**src/rtl/strobe_run_receiver_if.sv**
```systemverilog
// strobe_run_receiver_if
//   Single-bit strobe interface.
//   en : strobe, high while a run is in progress.
//   Modports: port (driver side, drives en), mon (observer side, reads en).
interface strobe_run_receiver_if;
   logic en;
   modport port (output en);
   modport mon  (input  en);
endinterface

```
**src/rtl/strobe_run_receiver.sv**
```systemverilog
// strobe_run_receiver
//   Measures the length of each high run of the strobe b.en, queues completed
//   run lengths in a DEPTH-entry FIFO with a valid/ready output, counts rising
//   edges and flags dropped runs.
// Ports:
//   i_clk          clock, rising edge
//   i_rst          synchronous reset, active low
//   b              strobe interface, monitor modport (en)
//   i_clear        synchronous soft clear of FIFO, run state, counters, flag
//   o_valid        FIFO head entry available
//   i_ready        consumer accepts the head entry
//   o_len          run length at FIFO head, 0 when empty (saturates)
//   o_busy         a run is being measured
//   o_pulse_count  rising edges seen, wraps modulo 2^16
//   o_overflow     sticky, a completed run was dropped on a full FIFO
module strobe_run_receiver #(
   parameter int LEN_W = 8,
   parameter int DEPTH = 4
) (
   input  logic                 i_clk,
   input  logic                 i_rst,
   strobe_run_receiver_if.mon   b,
   input  logic                 i_clear,
   output logic                 o_valid,
   input  logic                 i_ready,
   output logic [LEN_W-1:0]     o_len,
   output logic                 o_busy,
   output logic [15:0]          o_pulse_count,
   output logic                 o_overflow
);
   localparam int PW = (DEPTH > 1) ? $clog2(DEPTH) : 1;
   localparam logic [PW:0]      FULL_CNT = (PW+1)'(DEPTH);
   localparam logic [LEN_W-1:0] LEN_MAX  = {LEN_W{1'b1}};

   logic              en_q;
   logic              active_q, active_d;
   logic [LEN_W-1:0]  run_q, run_d;
   logic [15:0]       pulse_q, pulse_d;
   logic              ovf_q, ovf_d;
   logic [PW-1:0]     rd_q, rd_d, wr_q, wr_d;
   logic [PW:0]       cnt_q, cnt_d;
   logic [LEN_W-1:0]  mem_q [DEPTH];

   logic rise, hold, fall, full, pop, push_ok;

   // Edge detection uses the live strobe against its registered copy, so
   // a run is seen at the same edge that first samples en high.
   assign rise = b.en & ~en_q;
   assign hold = b.en &  en_q & active_q;
   assign fall = ~b.en & en_q & active_q;

   assign full    = (cnt_q == FULL_CNT);
   assign pop     = (cnt_q != '0) & i_ready;
   // A push into a full FIFO only lands when the head leaves in the same cycle.
   assign push_ok = fall & (~full | pop);

   always_comb begin
      active_d = active_q;
      run_d    = run_q;
      pulse_d  = pulse_q;
      ovf_d    = ovf_q;
      rd_d     = rd_q;
      wr_d     = wr_q;
      cnt_d    = cnt_q;
      if (i_clear) begin
         active_d = 1'b0;
         run_d    = '0;
         pulse_d  = '0;
         ovf_d    = 1'b0;
         rd_d     = '0;
         wr_d     = '0;
         cnt_d    = '0;
      end else begin
         if (rise) begin
            run_d    = LEN_W'(1);
            active_d = 1'b1;
            pulse_d  = pulse_q + 16'd1;
         end else if (hold) begin
            run_d = (run_q == LEN_MAX) ? LEN_MAX : run_q + 1'b1;
         end else if (fall) begin
            active_d = 1'b0;
         end
         if (fall & ~push_ok) ovf_d = 1'b1;
         if (pop)     rd_d = rd_q + 1'b1;
         if (push_ok) wr_d = wr_q + 1'b1;
         case ({push_ok, pop})
            2'b10:   cnt_d = cnt_q + 1'b1;
            2'b01:   cnt_d = cnt_q - 1'b1;
            default: cnt_d = cnt_q;
         endcase
      end
   end

   always_ff @(posedge i_clk) begin
      if (!i_rst) begin
         en_q     <= 1'b0;
         active_q <= 1'b0;
         run_q    <= '0;
         pulse_q  <= '0;
         ovf_q    <= 1'b0;
         rd_q     <= '0;
         wr_q     <= '0;
         cnt_q    <= '0;
      end else begin
         en_q     <= b.en;   // clear leaves the strobe history intact
         active_q <= active_d;
         run_q    <= run_d;
         pulse_q  <= pulse_d;
         ovf_q    <= ovf_d;
         rd_q     <= rd_d;
         wr_q     <= wr_d;
         cnt_q    <= cnt_d;
      end
   end

   // Storage needs no reset; entries are only read while counted valid.
   always_ff @(posedge i_clk) begin
      if (i_rst && !i_clear && push_ok) mem_q[wr_q] <= run_q;
   end

   assign o_valid       = (cnt_q != '0);
   assign o_len         = o_valid ? mem_q[rd_q] : '0;
   assign o_busy        = active_q;
   assign o_pulse_count = pulse_q;
   assign o_overflow    = ovf_q;
endmodule

```
**src/flat_wrapper.sv**
```systemverilog
// flat-port wrapper written by rule: the top's interface ports become plain ports
module strobe_run_receiver_flat 
#(
   parameter int LEN_W = 8,
   parameter int DEPTH = 4
)
  (i_clk, i_rst, i_clear, o_valid, i_ready, o_len, o_busy, o_pulse_count, o_overflow, b_en);
  strobe_run_receiver_if b_i ();
  input  logic i_clk;
  input  logic i_rst;
  input  logic i_clear;
  output logic o_valid;
  input  logic i_ready;
  output logic [LEN_W-1:0] o_len;
  output logic o_busy;
  output logic [15:0] o_pulse_count;
  output logic o_overflow;
  input wire logic [$bits(b_i.en)-1:0] b_en;
  assign b_i.en = b_en;
  strobe_run_receiver #(.LEN_W(LEN_W), .DEPTH(DEPTH)) u_core (.i_clk(i_clk), .i_rst(i_rst), .b(b_i), .i_clear(i_clear), .o_valid(o_valid), .i_ready(i_ready), .o_len(o_len), .o_busy(o_busy), .o_pulse_count(o_pulse_count), .o_overflow(o_overflow));
endmodule
```
**config.mk**
```make
export PLATFORM = ihp-sg13g2
export DESIGN_NAME = strobe_run_receiver_flat
export DESIGN_NICKNAME = d
export VERILOG_FILES = /design/src/rtl/strobe_run_receiver_if.sv /design/src/rtl/strobe_run_receiver.sv /design/src/flat_wrapper.sv
export SDC_FILE = /design/constraint.sdc
export NUM_CORES = 1
export LEC_CHECK = 0
export BUFFER_PORTS_ARGS = -buffer_cell sg13g2_buf_2
export CAP_MARGIN = 0
export CELL_PAD_IN_SITES_DETAIL_PLACEMENT = 1
export CELL_PAD_IN_SITES_GLOBAL_PLACEMENT = 2
export CORE_ASPECT_RATIO = 0.9
export CORE_UTILIZATION = 42
export DETAILED_ROUTE_END_ITERATION = 8
export PLACE_DENSITY_LB_ADDON = 0.1
export SLEW_MARGIN = 20
export SYNTH_ARGS = -nofsm -noshare
export SYNTH_HDL_FRONTEND = slang
export SYNTH_SLANG_ARGS = --single-unit
```
**constraint.sdc**
```tcl
create_clock -name i_clk -period 1.7 [get_ports i_clk]
set_clock_uncertainty 0.1 [all_clocks]
set_input_delay 0.34 -clock i_clk [delete_from_list [all_inputs] [get_ports i_clk]]
set_output_delay 0.34 -clock i_clk [all_outputs]
set_load 0.05 [all_outputs]
```
==> reports/qor_table.md, run 1 <==
| Item | This run |
|---|---|
| Outcome | complete, but fails checks |
| CTS H-tree lvls | 4 |
| Worst-path clk slew | 0.03 ns |
| Clk root buf | sg13g2_buf_4 |
| Top area cells in the synthesized netlist | sg13g2_dfrbpq_1 (56%), sg13g2_mux2_1 (10%), sg13g2_mux4_1 (5.1%) |
| Dominant register cell in the synthesized netlist | sg13g2_dfrbpq_1 |
| Multi-input gate area | 2420 sq um |
| Vias per Instance | 5.44 |
| Overflow left after global routing | 0 |
| Antenna cells | 0 |
| Internal portion of total power | 2.92 mW |
| Worst-Margin Slew | 0.273 ns |
| Mean Syn Cell Area | 20.7 sq um |
| Detail-routed net length per standard cell | 23.4 um |
| Final count of pins violating max slew | 0 |
| Number of distinct library cell variants in the gate-level netlist after synthesis | 29 |
| Instance area after placement | 6740 sq um |
| Total Neg Setup Slack | 0 ns |
| Number of tap instances | 0 |
| Area share of the largest cell type after synthesis | 56.1% |
| Unrepaired setup endpoints after global routing | no |
| Number of iterations in the first detailed-routing pass | 4 |
| MaxCap Viol Count | 0 |
| Number of global-route vias before repair | 2568 |
| Chip height | 148 um |
| Data required time at the worst endpoint | 1.26 ns |
| Switching power summed over all nets | 506 uW |
| Placer's final routability congestion estimate | 0.499 |
| Part of the power in registers | 63.5% |
| Number of endpoints with negative hold slack in the final report | 0 |
| Post-Syn Instances | 287 |
| DRC errors left | 0 |
| Total setup violations reported at the end of the flow | 0 |
| Top cell type by total area after synthesis | sg13g2_dfrbpq_1 |
| Count of buffers inserted at the top-level ports | 31 |
| Design Area, Final | 7210 sq um |
| Post-Route WL | 9.83 mm |
| Switching share of power | 14.8% |
| Post-layout utilization of the core | 52.7% |
| Failing checks | fanout limit |
| FF+latch area | 3330 sq um |
| Relative max-transition margin | 89.1% |
| Core area | 13700 sq um |
| Hold buffer count at cts | 0 |
| Maximum buffer depth of the clock tree | 2 |
| Clock power share | 34.7% |
| Worst hold slack | 0.0662 ns |
| DIE AREA | 23700 sq um |
| Most frequent cells in the layout | sg13g2_tiehi (68), sg13g2_dfrbpq_1 (67), sg13g2_mux2_1 (33) |
| Resized cells post-CTS | 2 |
| Largest net degree at the start of global routing | 17 |
| Share of post-route cells with drive strength above 1 | 12.6% |
| Maximum operating frequency | 0.624 GHz |
| Total leakage power | 401 nW |
| Number of routed nets with antenna violations | 0 |
| Register bit total from synthesis | 68 |
| Top-level port count | 32 |
| Detailed placer's ending HPWL | 7.43 mm |
| Die Span X | 160 um |
| Post-synthesis sequential area ratio | 56.1% |
| Data arrival time of the critical path | 1.16 ns |
| Count of warnings emitted by yosys | 1 |
| Clock latency of the later-clocked register in the worst-skew pair | 0.34 ns |
| Netlist area before placement | 5940 sq um |
| CTS tree | done |
| Worst Path Max Fanout | 8 |
| Hold Crit Class | input port to flip-flop |
| Number of DRC violations after detailed-routing iteration 0 | 102 |
| Fill cell count | 892 |
| Crit path capture type | output pin |
| Number of nets in the layout | 415 |
| Number of max-fanout violations in the final report | 1 |
| Via count | 2284 |
| Antenna violations before repair | 0 |
| Total global-route track usage | 6.05% |
| Num rows | 29 |
| Relative contribution of combinational cells to total power | 1.7% |
| Post-CTS setup buffer count | 0 |
| Peak VDD IR | 0.00320 V |
| Period utilisation layout | 94.2% |
| Power density over cell area | 475 nW/um^2 |
| Startpoint class of the critical path | flip-flop |
| Area growth from synthesis to layout | 21.4% |
| Total clock buffers created by CTS | 17 |
| Clk sinks | 68 |
| Final period demand of the worst path | 1.60 ns |
| Global-route wire length before repair | 15.9 mm |
| Most frequent standard cell in the layout excluding fill and tap cells | sg13g2_tiehi |
| Starting density of the core | 43.4% |
| Type of the setup path with the least slack | flip-flop to output pin |
==> layer usage <==
| metal | vias to the layer above | GRT usage, % | wire length, um |
|---|---|---|---|
| Metal1 | 1268 | - | - |
| Metal2 | 1012 | 14.3 | 5120 |
| Metal3 | 4 | 10.4 | 4690 |
| Metal4 | 0 | 0 | 17 |
| Metal5 | - | 0 | 0 |
==> cell families after synthesis <==
group / Yosys count / share of synthesized area [%]
compound gates: 33 / 5.19
xor+xnor: 13 / 3.18
buf+inv: 26 / 3.06
flops: 68 / 56.1
mux: 41 / 15.2
other cells: 1 / 0.122
simple gates: 105 / 17.1
==> registers in the layout, indices dropped and copies added (netlist names), named ones only <==
signal	cells
u_core.en_q	1
u_core.cnt_q	3
u_core.mem_q	32
u_core.o_overflow	1
u_core.o_pulse_count	16
u_core.o_busy	1
u_core.run_q	8
u_core.rd_q	2
u_core.wr_q	2
==> worst paths after layout <==
path              depth (start not counted)         startpoint  slack (ns)                 end
hold reg to reg                           2  u_core.o_overflow        0.20   u_core.o_overflow
setup reg to reg                          5        u_core.en_q        0.25  u_core.mem_q[1][5]
hold / removal                            2              i_rst        0.07         u_core.en_q
setup / recovery                          4          flip-flop         0.1            o_len[0]
==> cell usage after synthesis, types with 7 or more instances <==
library cell     number
sg13g2_o21ai_1       10
sg13g2_buf_1         12
sg13g2_or3_1         10
sg13g2_a21oi_1       21
sg13g2_nor2_1        20
sg13g2_nand3_1       11
sg13g2_and2_1        15
sg13g2_nand2_1        8
sg13g2_inv_1          9
sg13g2_xnor2_1        7
sg13g2_nand4_1        9
sg13g2_mux2_1        33
sg13g2_dfrbpq_1      68
sg13g2_nor3_1         7
sg13g2_mux4_1         8
==> layout make-up <==
class / count / area share, %
timing repair buffer: 54 / 6.34
multi-input combinational: 192 / 33.6
inverter: 9 / 0.680
clock inverter: 12 / 0.906
tie: 68 / 6.85
sequential: 68 / 46.2
clock buffer: 17 / 5.44
==> worst max-delay path, stage by stage (launching register included) <==
cell and delay (ns):
sg13g2_dfrbpq_1 0.17, sg13g2_buf_4 0.16, sg13g2_mux4_1 0.27, sg13g2_and2_1 0.09
sg13g2_buf_2 0.14
==> power by group through the flow <==
stage | logic (mW) | clock network, mW | registers (mW)
floorplan | 0.0384 | 0 | 2.20
global placement | 0.0571 | 0 | 2.20
detailed placement | 0.0576 | 0 | 2.20
CTS | 0.0577 | 1.22 | 2.17
global route | 0.0686 | 1.31 | 2.17
finish | 0.0596 | 1.19 | 2.17
==> per-stage QoR <==
stage / total power [mW] / setup WS (ns) / instances
floorplan: 2.24 / 0.278 / 354
global placement: 2.25 / 0.137 / 391
detailed placement: 2.25 / 0.0527 / 391
CTS: 3.45 / 0.0484 / 420
global route: 3.55 / 0.00826 / 420
finish: 3.42 / 0.0987 / 420
Note: power is estimated with default switching activity, not from simulation.
==> run 2, diff against run 1 <==
--- a/config.mk
+++ b/config.mk
@@ -13,7 +13,7 @@
 export CORE_UTILIZATION = 42
 export DETAILED_ROUTE_END_ITERATION = 8
 export PLACE_DENSITY_LB_ADDON = 0.1
-export SLEW_MARGIN = 20
+export SLEW_MARGIN = 15
 export SYNTH_ARGS = -nofsm -noshare
 export SYNTH_HDL_FRONTEND = slang
 export SYNTH_SLANG_ARGS = --single-unit
==> constraint.sdc (replaced) <==
create_clock -name i_clk -period 1.7 [get_ports i_clk]
set_clock_uncertainty 0.1 [all_clocks]
set_input_delay 0.255 -clock i_clk [delete_from_list [all_inputs] [get_ports i_clk]]
set_output_delay 0.255 -clock i_clk [all_outputs]
set_load 0.05 [all_outputs]
==> run 2 against run 1 <==
The run still ends with fanout limit unresolved. Combinational power is 3.5% higher. Register-to-register slack better by 0.02 ns. Total power is 0.21% higher. Cell count stayed put. Flip-flop and latch count stayed put. Clock power hardly changed. Global-route usage is 0.11 points higher.
==> reports/qor_table.md, run 2 (synthesis results as in run 1) <==
| Item | This run | Change |
|---|---|---|
| Outcome | complete, but fails checks |  |
| Failing checks | fanout limit |  |
| Top-level port count | 32 | unchanged |
| Count of buffers inserted at the top-level ports | 31 | unchanged |
| Final period demand of the worst path | 1.57 ns | -0.0345 ns |
| Maximum buffer depth of the clock tree | 2 | unchanged |
| Number of DRC violations after detailed-routing iteration 0 | 68 | -33% |
| Worst r2r src | u_core.cnt_q[2] |  |
| Clk root buf | sg13g2_buf_4 |  |
| Number of cells on the worst hold path | 3 | +1 |
| MaxCap Viol Count | 0 | unchanged |
| Clock latency of the later-clocked register in the worst-skew pair | 0.33 ns | about the same |
| Unrepaired setup endpoints after global routing | no |  |
| Final count of pins violating max slew | 0 | unchanged |
| Largest net degree at the start of global routing | 17 | unchanged |
| Type of the setup path with the least slack | flip-flop to output pin |  |
| Most frequent cells in the layout | sg13g2_dfrbpq_1 (68), sg13g2_tiehi (68), sg13g2_buf_2 (35) |  |
| Instance area after placement | 6740 sq um | about the same |
| Detail-routed net length per standard cell | 23.5 um | +0.42% |
| Clk sinks | 68 | unchanged |
| Overflow left after global routing | 0 | unchanged |
| CTS H-tree lvls | 4 | unchanged |
| Switching power summed over all nets | 511 uW | +1.1% |
| Area growth from synthesis to layout | 21.6% |  |
| Worst-path clk slew | 0.03 ns | about the same |
| Peak VDD IR | 0.0155 V | +380% |
| Core area | 13700 sq um | unchanged |
| Detailed-routing wirelength on Metal2 | 5.27 mm | +3.0% |
| Number of nets in the layout | 415 | unchanged |
| Data required time at the worst endpoint | 1.34 ns | +0.08 ns |
| Register ranked first by flip-flop count | u_core.mem_q |  |
| Die Span X | 160 um | unchanged |
| Startpoint class of the critical path | flip-flop |  |
| Antenna violations before repair | 0 | unchanged |
| Vias per Instance | 5.41 | -0.53% |
| Part of the power in registers | 63.4% | about the same |
| Total length of routed Metal3 wires | 4.57 mm | -2.6% |
| CTS tree | done |  |
| Hold Crit Class | input port to flip-flop |  |
| Number of max-fanout violations in the final report | 1 | unchanged |
| Number of endpoints with negative hold slack in the final report | 0 | unchanged |
| Flop2flop setup slack | 0.27 ns | +0.02 ns |
| Total Neg Setup Slack | 0 ns | unchanged |
| Period utilisation layout | 92.2% | -2.0 points |
| Total leakage power | 401 nW | about the same |
| Number of tap instances | 0 | unchanged |
| Global-route wire length before repair | 16.6 mm | +3.9% |
| Number of routed nets with antenna violations | 0 | unchanged |
| Data arrival time of the critical path | 1.21 ns | +0.05 ns |
| Number of global-route vias before repair | 2612 | +1.7% |
| Switching share of power | 14.9% | +0.13 points |
| Post-CTS setup buffer count | 0 | unchanged |
| Post-layout utilization of the core | 52.8% | +0.11 points |
| Total length of routed Metal4 wires | 24 um | +41% |
| Worst Path Max Fanout | 8 | unchanged |
| Detailed placer's ending HPWL | 7.33 mm | -1.4% |
| Crit path capture type | output pin |  |
| Num rows | 29 | unchanged |
| Antenna cells | 0 | unchanged |
| Placer's final routability congestion estimate | 0.503 | +0.76% |
| Chip height | 148 um | unchanged |
| Hold_sp | i_clear |  |
| Relative contribution of combinational cells to total power | 1.8% | about the same |
| DIE AREA | 23700 sq um | unchanged |
| DRC errors left | 0 | unchanged |
| Design Area, Final | 7220 sq um | +0.20% |
| Maximum operating frequency | 0.638 GHz | +2.2% |
| Total global-route track usage | 6.17% | +0.11 points |
| Worst-Margin Slew | 0.282 ns | +0.00899 ns |
| Worst Hold End | u_core.run_q[0] |  |
| Number of flip-flops in the largest register | 32 | unchanged |
| Number of iterations in the first detailed-routing pass | 4 | unchanged |
| Power density over cell area | 475 nW/um^2 | about the same |
| Share of post-route cells with drive strength above 1 | 12.9% | +0.24 points |
| Via count | 2272 | -0.53% |
| Relative max-transition margin | 88.8% | -0.36 points |
| Starting density of the core | 43.4% | unchanged |
| Post-Route WL | 9.87 mm | +0.42% |
| Internal portion of total power | 2.92 mW | about the same |
| Clock power share | 34.8% | about the same |
| R2R depth | 5 | unchanged |
| R2r endpoint | u_core.mem_q[2][5] |  |
| Total clock buffers created by CTS | 17 | unchanged |
| Total setup violations reported at the end of the flow | 0 | unchanged |
==> run 2: routing by layer <==
metal	GRT usage, %	vias up	share of wire [%]
Metal5	0	-	0
Metal4	0	0	0.24
Metal3	10.4	6	46
Metal2	14.8	1001	53
Metal1	-	1265	-
==> run 2: power by group through the flow <==
stage	sequential [mW]	clock (mW)	combinational (mW)
after floorplan	2.20	0	0.0384
after global placement	2.20	0	0.0566
after detailed placement	2.20	0	0.0568
after CTS	2.17	1.22	0.0598
after global routing	2.17	1.30	0.0713
final	2.17	1.19	0.0617
==> run 2: worst max path at each step <==
stage,startpoint,endpoint,cells after the start
floorplan,u_core.o_busy,u_core.mem_q[0][5],4
global placement,b_en,u_core.mem_q[1][5],6
detailed placement,b_en,u_core.mem_q[2][5],6
CTS,u_core.cnt_q[2],o_len[4],5
global route,u_core.cnt_q[2],o_len[5],4
finish,flip-flop,o_len[1],4
==> run 2: area by class of cell <==
cell class,count,area (sq um)
tie cells,68,494
repair buffers,54,474
inverters,9,49.0
clock buffers,17,392
clock inverters,12,65.3
multi-input cells,192,2420
flip-flops and latches,68,3330
fillers,896,6460
==> run 2: worst max-delay path, cell delays in order (launching register included) <==
cell	delay [ns]
sg13g2_dfrbpq_1	0.17
sg13g2_buf_2	0.21
sg13g2_mux4_1	0.28
sg13g2_and2_1	0.08
sg13g2_buf_2	0.13
==> run 2: through the flow <==
stage               std cells  setup slack [ns]  power, mW  hold slack, ns
floorplan                 354             0.278       2.24           0.199
global placement          390             0.247       2.25           0.194
detailed placement        390             0.177       2.25           0.209
CTS                       421            0.0187       3.45          0.0748
global route              420            0.0449       3.55          0.0841
finish                    420             0.133       3.43          0.0848
==> run 2: repair_timing <==
action,4_1_cts,5_1_grt
hold buffers,2,0
endpoints found under the setup margin,0,8
hold endpoints to repair,1,0
resized for setup,0,1
